$ cat src/rtl/tlp_mwr_encoder.sv
// tlp_mwr_encoder: turns local posted-write requests into 3DW-header
// Memory Write TLPs on a 64-bit AXI4-Stream TX interface. The payload
// stream is shifted by one DW so it packs directly behind the 3DW header.
module tlp_mwr_encoder #(
  parameter int unsigned MAX_LEN_DW = 32
) (
  input  logic        clk,
  input  logic        reset,
  input  logic        lnk_up,
  input  logic [7:0]  cfg_bus_number,
  input  logic [4:0]  cfg_device_number,
  input  logic [2:0]  cfg_func_number,
  input  logic        req_valid,
  output logic        req_ready,
  input  logic [31:0] req_addr,
  input  logic [9:0]  req_len,
  input  logic [7:0]  req_tag,
  input  logic [3:0]  req_first_be,
  input  logic [3:0]  req_last_be,
  output logic        req_err,
  input  logic        dat_tvalid,
  output logic        dat_tready,
  input  logic [63:0] dat_tdata,
  input  logic        enc_tx_tready,
  output logic        enc_tx_tvalid,
  output logic        enc_tx_tlast,
  output logic [63:0] enc_tx_tdata,
  output logic [7:0]  enc_tx_tstrb,
  output logic        done
);

  localparam logic [1:0] IDLE = 2'd0;
  localparam logic [1:0] HDR0 = 2'd1;
  localparam logic [1:0] HDR1 = 2'd2;
  localparam logic [1:0] DATA = 2'd3;

  localparam logic [9:0] MAX_LEN = 10'(MAX_LEN_DW);

  logic [1:0]  state_q,      state_d;
  logic        tvalid_q,     tvalid_d;
  logic        tlast_q,      tlast_d;
  logic [63:0] tdata_q,      tdata_d;
  logic [7:0]  tstrb_q,      tstrb_d;
  logic [31:0] hold_q,       hold_d;
  logic [9:0]  words_left_q, words_left_d;
  logic [29:0] addr_q,       addr_d;
  logic        len_odd_q,    len_odd_d;
  logic        done_q,       done_d;
  logic        req_err_q,    req_err_d;

  logic advance;
  logic try_hdr1;
  logic try_data;
  logic need_word;
  logic pop;
  logic len_bad;

  // Address bits [1:0] are dropped: the TLP carries a DW-aligned address.
  logic unused_addr_lsbs;
  assign unused_addr_lsbs = ^req_addr[1:0];

  // Beat sequencing, payload realignment and request handling.
  // A payload word is consumed at the moment the beat that carries its low
  // DW is loaded into the output register, so dat_tready follows the
  // output slot becoming free (beat handshake, or an empty slot after a
  // source stall) rather than a combinational beat.
  always_comb begin
    state_d      = state_q;
    tvalid_d     = tvalid_q;
    tlast_d      = tlast_q;
    tdata_d      = tdata_q;
    tstrb_d      = tstrb_q;
    hold_d       = hold_q;
    words_left_d = words_left_q;
    addr_d       = addr_q;
    len_odd_d    = len_odd_q;
    done_d       = 1'b0;
    req_err_d    = 1'b0;

    req_ready = !reset && lnk_up && (state_q == IDLE);
    len_bad   = (req_len == '0) || (req_len > MAX_LEN);
    advance   = tvalid_q && enc_tx_tready;

    try_hdr1 = 1'b0;
    try_data = 1'b0;
    case (state_q)
      HDR0: try_hdr1 = advance;
      HDR1: begin
        try_hdr1 = !tvalid_q;
        try_data = advance && !tlast_q;
      end
      DATA: try_data = !tvalid_q || (advance && !tlast_q);
      default: ;
    endcase

    need_word  = try_hdr1 || (try_data && (words_left_q != '0));
    dat_tready = need_word && lnk_up && !reset;
    pop        = dat_tready && dat_tvalid;

    if (state_q == IDLE) begin
      if (req_valid && req_ready) begin
        if (len_bad) begin
          req_err_d = 1'b1;
        end else begin
          state_d      = HDR0;
          tvalid_d     = 1'b1;
          tlast_d      = 1'b0;
          tstrb_d      = '1;
          tdata_d      = {cfg_bus_number, cfg_device_number, cfg_func_number,
                          req_tag,
                          (req_len == 10'd1) ? 4'h0 : req_last_be,
                          req_first_be,
                          32'h4000_0000 | {22'h0, req_len}};
          addr_d       = req_addr[31:2];
          len_odd_d    = req_len[0];
          words_left_d = 10'((11'(req_len) + 11'd1) >> 1);
        end
      end
    end else if (!lnk_up) begin
      // Link loss: abandon the TLP without a done pulse.
      state_d      = IDLE;
      tvalid_d     = 1'b0;
      tlast_d      = 1'b0;
      tdata_d      = '0;
      tstrb_d      = '0;
      words_left_d = '0;
      hold_d       = '0;
    end else if (advance && tlast_q) begin
      state_d  = IDLE;
      done_d   = 1'b1;
      tvalid_d = 1'b0;
      tlast_d  = 1'b0;
      tdata_d  = '0;
      tstrb_d  = '0;
      hold_d   = '0;
    end else if (try_hdr1) begin
      state_d = HDR1;
      if (pop) begin
        tvalid_d     = 1'b1;
        tdata_d      = {dat_tdata[31:0], addr_q, 2'b00};
        tstrb_d      = '1;
        tlast_d      = (words_left_q == 10'd1) && len_odd_q;
        hold_d       = dat_tdata[63:32];
        words_left_d = words_left_q - 10'd1;
      end else begin
        tvalid_d = 1'b0;
        tlast_d  = 1'b0;
        tdata_d  = '0;
        tstrb_d  = '0;
      end
    end else if (try_data) begin
      state_d = DATA;
      if (words_left_q == '0) begin
        // Even length: the last high DW is flushed on its own half beat.
        tvalid_d = 1'b1;
        tdata_d  = {32'h0, hold_q};
        tstrb_d  = 8'h0F;
        tlast_d  = 1'b1;
      end else if (pop) begin
        tvalid_d     = 1'b1;
        tdata_d      = {dat_tdata[31:0], hold_q};
        tstrb_d      = '1;
        tlast_d      = (words_left_q == 10'd1) && len_odd_q;
        hold_d       = dat_tdata[63:32];
        words_left_d = words_left_q - 10'd1;
      end else begin
        tvalid_d = 1'b0;
        tlast_d  = 1'b0;
        tdata_d  = '0;
        tstrb_d  = '0;
      end
    end
  end

  // State, output register and payload hold register update.
  always_ff @(posedge clk) begin
    if (reset) begin
      state_q      <= IDLE;
      tvalid_q     <= 1'b0;
      tlast_q      <= 1'b0;
      tdata_q      <= '0;
      tstrb_q      <= '0;
      hold_q       <= '0;
      words_left_q <= '0;
      addr_q       <= '0;
      len_odd_q    <= 1'b0;
      done_q       <= 1'b0;
      req_err_q    <= 1'b0;
    end else begin
      state_q      <= state_d;
      tvalid_q     <= tvalid_d;
      tlast_q      <= tlast_d;
      tdata_q      <= tdata_d;
      tstrb_q      <= tstrb_d;
      hold_q       <= hold_d;
      words_left_q <= words_left_d;
      addr_q       <= addr_d;
      len_odd_q    <= len_odd_d;
      done_q       <= done_d;
      req_err_q    <= req_err_d;
    end
  end

  assign enc_tx_tvalid = tvalid_q;
  assign enc_tx_tlast  = tlast_q;
  assign enc_tx_tdata  = tdata_q;
  assign enc_tx_tstrb  = tstrb_q;
  assign done          = done_q;
  assign req_err       = req_err_q;

endmodule
$ cat config.mk
export PLATFORM = asap7
export DESIGN_NAME = tlp_mwr_encoder
export DESIGN_NICKNAME = d
export VERILOG_FILES = /design/src/rtl/tlp_mwr_encoder.sv
export SDC_FILE = /design/constraint.sdc
export NUM_CORES = 1
export LEC_CHECK = 0
export BUFFER_PORTS_ARGS = -buffer_cell BUFx2_ASAP7_75t_R
export CORE_UTILIZATION = 45
export CORNER = WC
export CTS_BUF_LIST = BUFx2_ASAP7_75t_R
export DETAILED_ROUTE_END_ITERATION = 7
export PLACE_DENSITY = 0.71
export SLEW_MARGIN = 5
export SYNTH_ARGS = -nofsm -noshare
export SYNTH_HDL_FRONTEND = slang
export SYNTH_SLANG_ARGS = --single-unit
$ cat constraint.sdc
# times in ps, capacitances in fF
create_clock -name clk -period 851 [get_ports clk]
set_clock_uncertainty 5 [all_clocks]
set_input_delay 0 -clock clk [delete_from_list [all_inputs] [get_ports clk]]
set_output_delay 0 -clock clk [all_outputs]
set_load 1 [all_outputs]
; ---- After elaboration in Yosys (flattened, before gate mapping)
; Cells that the tools add are included.
[classes]
reduce_logical = 27
n_mux = 64
order_cmp = 1
eq_ne = 13
add_sub_neg = 2
bitwise = 4
[ops]
columns = op, n
row1 = two-way mux 64 bit, 10
row2 = two-way mux 32 bit, 6
row3 = two-way mux 10 bit, 9
row4 = two-way mux 8 bit, 9
row5 = equality test 10 x 1 -> 1 bit (second input constant), 2
row6 = logical NOT 10 bit, 2
row7 = two-way mux 1 bit, 20
row8 = two-way mux 2 bit, 7
row9 = adder 10 x 1 -> 11 bit (second input constant), 1
row10 = logical AND 1 bit, 11
row11 = greater-than comparator 10 x 6 -> 1 bit (second input constant), 1
row12 = nonzero test 10 bit, 1
row13 = subtractor 10 x 1 -> 10 bit (second input constant), 1
row14 = AND reduction 3 bit, 3
row15 = != test 4 x 1 -> 1 bit (second input constant), 2
row16 = != test 4 bit (second input constant), 2
row17 = OR reduction 3 bit, 2
row18 = != test 5 x 1 -> 1 bit (second input constant), 1
row19 = AND reduction 5 bit, 1
row20 = equality test 2 bit (second input constant), 2
row21 = two-way mux 4 bit, 1
row22 = NOT 1 bit, 4
row23 = case mux 1 bit (2 select lines), 2
row24 = logical NOT 1 bit, 3
row25 = 6 further kinds, 8
[totals]
input_bits = 144
ff_bits = 151

; ---- Longest topological paths before layout
; Gate-level depths: netlist of run 1.
[depth]
depth_word = 16
mapped_depth = 10

; ---- Least setup slack after synthesis of run 1
; OpenSTA, ideal clock, no wires.
[synth_path]
path_kind = flip-flop to flip-flop
from = register words_left_q[0]
to = register tdata_q[12] (netlist: enc_tx_tdata[12])
n_path_buf = 2
stages_incl_launch_ff = 9
synth_period_minus_slack_ps = 489.5
setup_slack_ps = 361.5
arrival_ps = 456.9
path_cell_list = DFFHQNx1 AND4x1 NAND3x1 NOR3x1 NOR2x1 BUFx3 OAI22x1 AO32x1 BUFx2
[synth_via]
elab_chain_len = 13
[synth_lines]
columns = element, line
row1 = "start, declared", 45  ; logic [9:0] words_left_q, words_left_d;
row2 = "start signal, assigned", 196  ; words_left_q <= words_left_d;
row3 = nonzero test 10 bit, 96  ; need_word = try_hdr1 || (try_data && (words_left_q != '0));
row4 = logical AND 1 bit, 96
row5 = logical OR 1 bit, 96
row6 = logical AND 1 bit (2 in series), 97  ; dat_tready = need_word && lnk_up && !reset;
row7 = logical AND 1 bit, 98  ; pop = dat_tready && dat_tvalid;
row8 = two-way mux 64 bit, 159  ; end else if (pop) begin
row9 = two-way mux 64 bit, 153  ; if (words_left_q == '0) begin
row10 = two-way mux 64 bit, 151  ; end else if (try_data) begin
row11 = two-way mux 64 bit (*), 136  ; end else if (try_hdr1) begin
row12 = two-way mux 64 bit (*), 128  ; end else if (advance && tlast_q) begin
row13 = two-way mux 64 bit (*), 119  ; end else if (!lnk_up) begin
row14 = two-way mux 64 bit (*), 100  ; if (state_q == IDLE) begin
row15 = "end signal, assigned", 193  ; tdata_q <= tdata_d;
row16 = "end, declared", 42  ; logic [63:0] tdata_q, tdata_d;
; Every way passes the cells marked *; elsewhere a longest branch is shown, timed or not. The select of a mux whose other input is x is not followed.
; A chain may end at the register's enable or synchronous reset.

; ---- Final worst setup path of run 1
[layout_path]
from = register state_q[1]
to = register tdata_q[59] (netlist: enc_tx_tdata[59])
[layout_via]
elab_chain_len = 14
[layout_lines]
columns = element, line
row1 = "start, declared", 39  ; logic [1:0] state_q, state_d;
row2 = "start signal, assigned", 190  ; state_q <= state_d;
row3 = equality test 2 bit, 86  ; case (state_q)
row4 = case mux 1 bit (2 select lines), 86
row5 = logical AND 1 bit, 96
row6 = logical OR 1 bit, 96
row7 = logical AND 1 bit (2 in series), 97
row8 = logical AND 1 bit, 98
row9 = two-way mux 64 bit, 159
row10 = two-way mux 64 bit, 153
row11 = two-way mux 64 bit, 151
row12 = two-way mux 64 bit, 136
row13 = two-way mux 64 bit, 128
row14 = two-way mux 64 bit, 119
row15 = two-way mux 64 bit, 100
; Parallel ways exist; a longest one is shown, timed or not. The select of a mux whose other input is x is not followed.

==> metrics.md, run 1 <==
| Metric | Value |
|---|---|
| Status | `finished, violations left` |
| Failing checks | `negative hold slack` |
| Congestion Overflow GR | `0` |
| Total Power | `367 µW` |
| Row Count | `56` |
| Critical path class | `reg -> reg` |
| Achievable frequency | `1.44 GHz` |
| Setup_tns | `0 ps` |
| WL final | `about 3000 µm` |
| Post-route minimum period | `693 ps` |
| Register area share after synthesis | `39.7%` |
| Slew HR | `10.4%` |
| Detailed Place HPWL | `1650 µm` |
| Largest net degree at the start of global routing | `between 70 and 80` |
| Layout net count | `1,472` |
| Max Cap Viol | `0` |
| Worst Setup End Kind | `flip-flop` |
| Clock Sinks | `144` |
| Crit path DAT | `around 810 ps` |
| Commonest non-fill, non-tap cell in the layout | `BUFx2` |
| Most used cell, CP | `BUFx2` |
| Wirelength per Cell | `between 2 and 2.5 µm` |
| Clk root buf | `BUFx2` |
| Port Buf Inserts | `219` |
| Total GRT Usage | `10.3%` |
| Final cycle utilization of the critical path | `81.4%` |
| Die height | `between 15 and 20 µm` |
| Asr flop ratio synth | `0%` |
| Power density cells | `2520 nW/µm²` |
| Area of the die | `300 µm²` |
| Routability cong. | `0.530` |
| Worst EP required | `972 ps` |
| First-pass GRT wire length | `roughly 4000 µm` |
| Cell Area, Synth | `around 110 µm²` |
| Most frequent cells in the layout | `BUFx2, DFFHQNx1, INVx1` |
| Synth-to-layout area growth | `37.7%` |
| FF+latch count, synth | `around 140` |
| Number of global-route vias before repair | `8,104` |
| Hold WS | `-17.9 ps` |
| Syn Nets | `970` |
| N_diodes | `0` |
| TritonRoute pass-1 iters | `4` |
| DRC violations left | `0` |
| Final Setup Violations | `0` |
| Actual slew at the worst max-slew pin | `287 ps` |
| Cts bufs inserted | `17` |
| Hold buffers post-CTS | `between 200 and 250` |
| Cts repair resizes | `0` |
| Crit-path max FO | `40` |
| Fill count | `1,093` |
| Later-pin clock latency in the skew report | `131 ps` |
| Max IR drop VDD | `1230 µV` |
| Reg clk slew, reported paths | `between 60 and 70 ps` |
| Core area | `231 µm²` |
| Cell count after synthesis | `826` |
| Top Ports | `222` |
| Initial core utilization | `between 40% and 50%` |
| Ys Warns | `1` |
| Post-route antenna net violation count | `0` |
| Pins over their slew limit | `0` |
| Final Hold Vio Count | `30` |
| Main synth FF type | `DFFHQNx1` |
| Die span in x | `around 17 µm` |
| Worst path slowest cell | `DFFHQNx1` |
| H-tree levels | `4` |
| Startpoint types | `flip-flop` |
| Post CTS Setup Buffer Count | `0` |
| CTS tree | `built` |
| Largest stage delay, worst path | `137 ps` |
| Leakage Power | `1.99 µW` |
| Fraction of final layout cells sized beyond drive strength 1 | `61.8%` |
| Hold Path Class | `in -> reg` |
| CTS Buffer Depth | `2` |
| Via count | `9,922` |
| Initial DRC Count | `200` |
| Unrepaired setup endpoints after global routing | `false` |
| Distinct cell type count after synthesis | `40` |
| CP cell instances | `AND2x4 > AND4x2 > AO31x2 > NAND2x2 > AO221x1 > BUFx2 > OA211x2 > BUFx2` |
| DR vias/cell | `6.83` |
| Avg Cell Area, Syn | `between 0.1 and 0.15 µm²` |
-- final cells by class --
type                    instances  area [µm²]  area share (%)
clock buffers                  20        1.46            1.00
clock inverters                12        1.06           0.731
inverters                     122        5.38            3.70
multi-input cells             367        43.0            29.6
flip-flops and latches        144        42.0            28.9
well taps                     112        3.27            2.24
repair buffers                676        49.3            33.9
-- worst paths after layout --
| check | from | end | slack, ps | depth (start not counted) |
|---|---|---|---|---|
| hold reg to reg | hold_q[11] | enc_tx_tdata[11] | 85 | 2 |
| setup reg to reg | state_q[1] | enc_tx_tdata[59] | 158 | 8 |
| hold / removal | req_addr[22] | addr_q[20] | -18 | 5 |
| setup / recovery | state_q[1] | enc_tx_tdata[59] | 158 | 8 |
-- cell families after synthesis --
family                    share of synthesized area, %
buffers and inverters                             19.5
AOI/OAI and AO/OA                                 29.9
DFF                                               39.7
and+or+nand+nor                                   9.27
xor gates and xnor gates                          1.52
-- report_power, final --
part           switching [µW]  internal [µW]
Combinational            49.8           53.8
Sequential               4.10            171
Clock                    61.9           24.8
-- per-stage QoR --
| step | util [%] | std cells | area, µm² | worst slack, ps | hold slack [ps] |
|---|---|---|---|---|---|
| 6_report | 63.0 | 1453 | 146 | 158 | -17.9 |
| 4_1_cts | 55.3 | 1210 | 128 | 171 | -64.3 |
| 3_5_place_dp | 47.8 | 974 | 110 | 182 | 36.9 |
| 5_1_grt | 63.0 | 1453 | 146 | 141 | -31.7 |
| 3_3_place_gp | 47.8 | 974 | 110 | 186 | 36.5 |
| 2_1_floorplan | - | 826 | 106 | 362 | 12.1 |
-- Yosys cell counts, types with 8 or more instances --
cell type  count  area, µm²
AO21x1        17       1.49
AND2x2        10      0.875
NAND2x1       44       3.85
AO32x1        68       7.93
BUFx3         23       2.01
AOI21x1        8      0.933
INVx1        121       5.29
OAI22x1       25       3.65
OA211x2       72       8.40
NOR2x1         9      0.787
BUFx6f         9       1.31
AND3x1        11      0.962
OA21x2        14       1.43
BUFx2        159       11.6
DFFHQNx1     144       42.0
AO221x1       34       4.96
-- metal layers --
layer	share of wire, %	GRT usage [%]	wire length, µm
M7	0	0	0
M4	13	4.45	408
M6	0	0	0
M3	50	20.1	1530
M2	34	23.4	1040
M5	3.0	2.51	93
-- state kept, by name, indices dropped and copies added, names as in the netlist --
| name | cells |
|---|---|
| req_err | 1 |
| enc_tx_tstrb | 1 |
| len_odd_q | 1 |
| enc_tx_tlast | 1 |
| addr_q | 30 |
| enc_tx_tdata | 64 |
| enc_tx_tvalid | 1 |
| words_left_q | 10 |
| hold_q | 32 |
| done | 1 |
| state_q | 2 |
-- worst max-delay path, delay by kind of cell (launching register included) --
kind / cells / cell delay, ps
buffers and inverters: 2 / 65
AO/OA/AOI/OAI: 3 / 208
AND/OR/NAND/NOR: 3 / 258
flip-flops: 1 / 137
(Power assumes the default switching activity.)
==> run 2: changes to the inputs <==
Settings changed: ABC_AREA set to 1, PLACE_DENSITY 0.71 to 0.72.
Clock period 851 ps to 610 ps, I/O delays scaled along.
==> metrics.md, run 2 <==
| Metric | Value |
|---|---|
| Seq pwr share | `42.5% (-5.2 points)` |
| Internal power | `361 µW (+45%)` |
| Worst path slowest cell | `DFFHQNx1` |
| Core area | `265 µm² (+15%)` |
| Worst Setup End Kind | `flip-flop` |
| Hold Path Class | `in -> reg` |
| Clk pwr share | `24.3% (+0.7 points)` |
| Critical path class | `reg -> reg` |
| Initial core utilization | `45.8% (+0.11 points)` |
| Most frequent cells in the layout | `BUFx2, AOI21x1, DFFHQNx1` |
| Fin worst setup slack | `-6.62 ps (-165 ps)` |
| Slew HR | `16.4% (+6.0 points)` |
| Achievable frequency | `1.62 GHz (+12%)` |
| Avg Cell Area, Syn | `0.123 µm² (-3.8%)` |
| H-tree levels | `4 (unchanged)` |
| Area of the multi-input gates | `67.3 µm² (+56%)` |
| Layout Cells excl Fill | `1,898 (+31%)` |
| Max IR drop VDD | `1750 µV (+42%)` |
| Initial DRC Count | `210 (+5.0%)` |
| Crit-path max FO | `55 (+38%)` |
| Crit path depth | `11 (+3)` |
| Cell count after synthesis | `987 (+19%)` |
| Final cycle utilization of the critical path | `101% (+20 points)` |
| Reg2reg start | `words_left_q[0]` |
| Hold WS | `-45.6 ps (-27.7 ps)` |
| First-pass GRT wire length | `4710 µm (+17%)` |
| CTS tree | `built` |
| Layout net count | `1,909 (+30%)` |
| CTS Buffer Depth | `2 (unchanged)` |
| Largest stage delay, worst path | `113 ps (-24 ps)` |
| Failing checks | `negative hold slack, negative setup slack` |
| Sw frac | `37.2% (+5.7 points)` |
| Reg2reg path depth | `11 (+3)` |
| Synth top cells by count | `AOI21x1, DFFHQNx1, INVx1, NAND2x1, OAI21x1` |
| Leakage Power | `2.58 µW (+29%)` |
| Ys Warns | `1 (unchanged)` |
| Distinct cell type count after synthesis | `33 (-18%)` |
| Post-route antenna net violation count | `0 (unchanged)` |
| Crit path buffers/inverters | `3 (+1)` |
| Die height | `18.4 µm (+6.4%)` |
| CP cell instances | `NAND2x1 > NOR2x2 > AND2x2 > NAND3x1 > NAND3x1 > NOR2x1 > BUFx10 > NAND2x1 > BUFx2 > AOI21x1 > BUFx2` |
| N_diodes | `0 (unchanged)` |
| Crit path capture | `hold_q[15]` |
| Total GRT Usage | `10.5% (+0.20 points)` |
| Switching pwr | `216 µW (+86%)` |
| Row Count | `60 (+7.1%)` |
| Wirelength per Cell | `1.91 µm (-9.8%)` |
| Startpoint types | `flip-flop` |
| Final Setup Violations | `5 (+5)` |
| Reg clk slew, reported paths | `76 ps (+10 ps)` |
| Max Cap Viol | `0 (unchanged)` |
| Reg2Reg Setup Slack | `-7 ps (-165 ps)` |
| Crit path DAT | `726 ps (-88 ps)` |
| Max FFs per register | `64 (unchanged)` |
| Register area share after synthesis | `34.6% (-5.2 points)` |
| Ranking of synthesized cells by area | `DFFHQNx1, AOI21x1, OAI21x1` |
| Number of cells after detailed placement | `1,276 (+31%)` |
| Fraction of final layout cells sized beyond drive strength 1 | `52.5% (-9.3 points)` |
| Clock Sinks | `144 (unchanged)` |
| Total Power | `579 µW (+58%)` |
| DP Worst Slack | `43.7 ps (-139 ps)` |
| Syn Nets | `1,131 (+17%)` |
| Cell Area, Synth | `122 µm² (+15%)` |
| Congestion Overflow GR | `0 (unchanged)` |
| Asr flop ratio synth | `0% (unchanged)` |
| Power density cells | `3130 nW/µm² (+24%)` |
| Yosys top cell area share | `34.6% (-5.2 points)` |
| Synth-to-layout area growth | `52.2%` |
| Actual slew at the worst max-slew pin | `268 ps (-19.1 ps)` |
| Detailed Place HPWL | `1950 µm (+18%)` |
| Area leader, netlist | `DFFHQNx1` |
| FF-to-FF End | `hold_q[15]` |
| Top Ports | `222 (unchanged)` |
| Status | `finished, violations left` |
| DRC violations left | `0 (unchanged)` |
| TritonRoute pass-1 iters | `4 (unchanged)` |
| Pins over their slew limit | `0 (unchanged)` |
| Routability cong. | `0.546 (+3.2%)` |
| Commonest non-fill, non-tap cell in the layout | `BUFx2` |
| Largest net degree at the start of global routing | `73 (-3.9%)` |
| Cts bufs inserted | `17 (unchanged)` |
| Via count | `11,900 (+20%)` |
| Number of global-route vias before repair | `9,947 (+23%)` |
| Register area | `42.0 µm² (unchanged)` |
| Die span in x | `18.4 µm (+6.4%)` |
| FF+latch count, synth | `144 (unchanged)` |
| WL final | `3620 µm (+18%)` |
| Setup crit start | `words_left_q[0]` |
| Clk root buf | `BUFx2` |
| Worst EP required | `719 ps (-253 ps)` |
| Port Buf Inserts | `219 (unchanged)` |
| DR vias/cell | `6.25 (-8.5%)` |
| Later-pin clock latency in the skew report | `135 ps (+4 ps)` |
| Crit path max-delay family | `simple AND/OR/NAND/NOR gates` |
| Comb pwr share | `33.3% (+4.6 points)` |
| Area of the die | `340 µm² (+13%)` |
| Final Hold Vio Count | `30 (unchanged)` |
| Fill count | `1,211 (+11%)` |
| Most numerous cell in the Yosys netlist | `AOI21x1` |
| Main synth FF type | `DFFHQNx1` |
| Post-route minimum period | `617 ps (-76.3 ps)` |
-- run 2: repair_timing --
item / 4_1_cts / 5_1_grt
hold buffers: 264 / 319
gates resized for setup: 0 / 5
setup endpoints to repair: 0 / 44
setup buffers: 0 / 7
hold endpoints to repair: 141 / 131
-- run 2: kinds of logic (layout without fill, tap and decap cells) --
family | after synthesis | count (layout) | share of synthesized area (%)
and+or+nand+nor | 297 | 297 | 24.7
xor gates and xnor gates | 8 | 8 | 1.06
DFF | 144 | 144 | 34.6
buffers and inverters | 214 | 1005 | 10.1
AOI/OAI and AO/OA | 324 | 324 | 29.6
-- run 2: layer usage --
layer / routed length (µm) / up-vias / global-route usage [%]
M1: - / 4732 / -
M2: 1190 / 6215 / 23.1
M3: 1920 / 774 / 21.9
M4: 364 / 137 / 3.16
M5: 143 / 0 / 2.97
M6: 0 / 0 / 0
M7: 0 / - / 0
-- run 2: per-stage QoR --
stage               util [%]  instance area [µm²]  setup TNS, ps
global route            69.8                  185          -30.2
floorplan                  -                  122              0
CTS                     60.7                  161              0
global placement        51.9                  137              0
finish                  69.8                  185          -14.3
detailed placement      51.9                  137              0
-- run 2: worst min path at each step --
| stage | start | end | depth (start not counted) |
|---|---|---|---|
| 6_report | dat_tdata[28] | enc_tx_tdata[60] | 6 |
| 5_1_grt | dat_tdata[25] | enc_tx_tdata[57] | 6 |
| 2_1_floorplan | req_valid | req_err | 1 |
| 4_1_cts | dat_tdata[3] | enc_tx_tdata[35] | 3 |
| 3_5_place_dp | req_valid | req_err | 2 |
| 3_3_place_gp | req_valid | req_err | 2 |
-- run 2: tightest hold or removal path: stages --
cell and delay (ps):
BUFx2 23, BUFx2 26, BUFx2 27, NAND2x1 15
BUFx2 26, AOI21x1 12
-- run 2: area by class of cell --
cell class              instances  area share [%]
clock buffers                  17           0.670
multi-input cells             629            36.4
clock inverters                15            1.65
flip-flops and latches        144            22.7
well taps                     120            1.89
inverters                     138            3.33
repair buffers                835            33.4
-- run 2: power groups by stage --
stage / sequential (µW) / combinational [µW] / clock (µW)
3_5_place_dp: 255 / 146 / 0
3_3_place_gp: 255 / 145 / 0
2_1_floorplan: 254 / 113 / 0
6_report: 246 / 193 / 140
5_1_grt: 247 / 201 / 148
4_1_cts: 245 / 165 / 141
==> run 3: changes to the inputs <==
Settings changed: CORE_MARGIN set to 1.5, CTS_BUF_LIST BUFx2_ASAP7_75t_R to BUFx8_ASAP7_75t_R.
==> metrics.md, run 3 (synthesized netlist as in run 2, its figures left out) <==
| Metric | Value |
|---|---|
| Status | `finished clean` |
| Pins over their slew limit | `0 (unchanged)` |
| Synth-to-layout area growth | `40.0%` |
| Max Cap Viol | `0 (unchanged)` |
| Area of the multi-input gates | `67.2 µm² (about the same)` |
| Leakage Power | `2.32 µW (-10%)` |
| Congestion Overflow GR | `0 (unchanged)` |
| Hold WS | `4.54 ps (+50.1 ps)` |
| Achievable frequency | `1.72 GHz (+6.1%)` |
| CTS tree | `built` |
| Startpoint types | `flip-flop` |
| Wl on M2 | `1190 µm (about the same)` |
| Post-layout util | `64.0% (-5.8 points)` |
| Reg clk slew, reported paths | `25 ps (-52 ps)` |
| Wirelength per Cell | `1.95 µm (+2.1%)` |
| Unrepaired setup endpoints after global routing | `false` |
| Fill count | `1,262 (+4.2%)` |
| Crit-path max FO | `35 (-36%)` |
| Max FFs per register | `64 (unchanged)` |
| M4 WL | `305 µm (-16%)` |
| Final Setup Violations | `0 (-5)` |
| Worst EP required | `678 ps (-41 ps)` |
| Post-route antenna net violation count | `0 (unchanged)` |
| Worst Setup End Kind | `flip-flop` |
| Critical path class | `reg -> reg` |
| CP cell instances | `INVx2 > BUFx2 > NOR2x1 > INVx1 > AOI21x1 > NOR2x1 > NAND2x1 > OAI21x1 > BUFx5 > AOI21x1 > BUFx2 > AOI21x1 > BUFx2` |
| Post-route minimum period | `581 ps (-35.5 ps)` |
| Power density cells | `3620 nW/µm² (+16%)` |
| Die span in x | `19.4 µm (+5.4%)` |
| Top Ports | `222 (unchanged)` |
| Largest stage delay, worst path | `111 ps (-2 ps)` |
| Register area | `42.0 µm² (unchanged)` |
| Final Hold Vio Count | `0 (-100%)` |
| Area of the die | `378 µm² (+11%)` |
| DRC violations left | `0 (unchanged)` |
| Fraction of final layout cells sized beyond drive strength 1 | `46.0% (-6.5 points)` |
| Routability cong. | `0.560 (+2.5%)` |
| TritonRoute pass-1 iters | `4 (unchanged)` |
| Max Used Layer | `M5` |
| M3 routed wirelength | `1640 µm (-15%)` |
| Initial core utilization | `45.7% (-0.15 points)` |
| Clock Sinks | `144 (unchanged)` |
| Actual slew at the worst max-slew pin | `245 ps (-22.8 ps)` |
| Later-pin clock latency in the skew report | `93 ps (-42 ps)` |
| N_diodes | `0 (unchanged)` |
| CTS Buffer Depth | `2 (unchanged)` |
| Number of global-route vias before repair | `9,730 (-2.2%)` |
| Largest net degree at the start of global routing | `73 (unchanged)` |
| Max IR drop VDD | `2000 µV (+14%)` |
| Setup_tns | `0 ps (+14.3 ps)` |
| Detailed Place HPWL | `2050 µm (+5.3%)` |
| Clk root buf | `BUFx8` |
| Total GRT Usage | `9.68% (-0.83 points)` |
| Port Buf Inserts | `219 (unchanged)` |
| First-pass GRT wire length | `4830 µm (+2.6%)` |
| Slew HR | `23.5% (+7.1 points)` |
| Via count | `10,700 (-10%)` |
| Final cycle utilization of the critical path | `95.3% (-5.8 points)` |
| Initial DRC Count | `120 (-43%)` |
| DR vias/cell | `6.33 (+1.3%)` |
| Crit path DAT | `649 ps (-77 ps)` |
| Core area | `266 µm² (+0.33%)` |
| Row Count | `60 (unchanged)` |
| H-tree levels | `4 (unchanged)` |
| Commonest non-fill, non-tap cell in the layout | `BUFx2` |
| Die height | `19.4 µm (+5.4%)` |
| WL final | `3280 µm (-9.3%)` |
| Worst path slowest cell | `DFFHQNx1` |
| Hold Path Class | `in -> reg` |
| Cts bufs inserted | `17 (unchanged)` |
| Most frequent cells in the layout | `BUFx2, AOI21x1, DFFHQNx1` |
| Layout net count | `1,697 (-11%)` |
-- run 3: cell types whose count changed in the layout (fill, tap and decap cells not counted) --
cell,delta
BUFx2,-229
BUFx8,+19
CKINVDCx8,-4
INVx4,+4
CKINVDCx5p33,-2
BUFx10,-1
BUFx5,+1
CKINVDCx6p67,+1
INVx3,+1
INVx5,-1
INVx6,-1
NOR2x1,+1
NOR2x2,-1
-- run 3: routing by layer --
layer  up-vias  GRT usage, %
M1        4308             -
M2        5613          21.7
M3         609          19.2
M4         137          3.00
M5           0          3.26
M6           0             0
M7           -             0
-- run 3: power breakdown --
| part | total (µW) | leakage [µW] | internal, µW | switching [µW] |
|---|---|---|---|---|
| registers | 247 | 0.363 | 240 | 6.93 |
| logic | 182 | 1.87 | 76.4 | 104 |
| clock network | 187 | 0.0839 | 92.3 | 94.2 |
-- run 3: stage by stage --
stage          power, µW  cell area (µm²)  worst slack [ps]  instances
5_1_grt              633              170              2.85       1686
3_5_place_dp         402              138              51.3       1277
6_report             616              170              28.9       1686
2_1_floorplan        366              122               104        987
4_1_cts              605              162              23.7       1573
3_3_place_gp         401              138              62.8       1277
-- run 3: path summary, 6_finish.rpt --
check,cells after the start,to,start,slack [ps]
hold reg to reg,2,enc_tx_tdata[4],hold_q[4],90
setup reg to reg,13,enc_tx_tdata[49],enc_tx_tvalid,29
hold / removal,5,words_left_q[6],req_len[7],5
setup / recovery,13,enc_tx_tdata[49],enc_tx_tvalid,29
-- run 3: layout make-up --
class                      count  area share, %
sequential                   144           24.7
tap                          120           2.06
multi-input combinational    629           39.5
clock inverter                13          0.994
timing repair buffer         623           27.2
inverter                     138           3.62
clock buffer                  19           1.95
-- run 3: worst max-delay path: cells and delay by family, from the launching register on --
family / cells / cell delay [ps]
flops: 1 / 111
compound gates: 4 / 96
simple gates: 3 / 86
buf+inv: 6 / 248
-- run 3: timing repair --
action | CTS | global route
hold buffers | 264 | 111
hold endpoints to repair | 122 | 86
gates resized for setup | 0 | 0
setup endpoints to repair | 0 | 1
setup buffers | 0 | 2
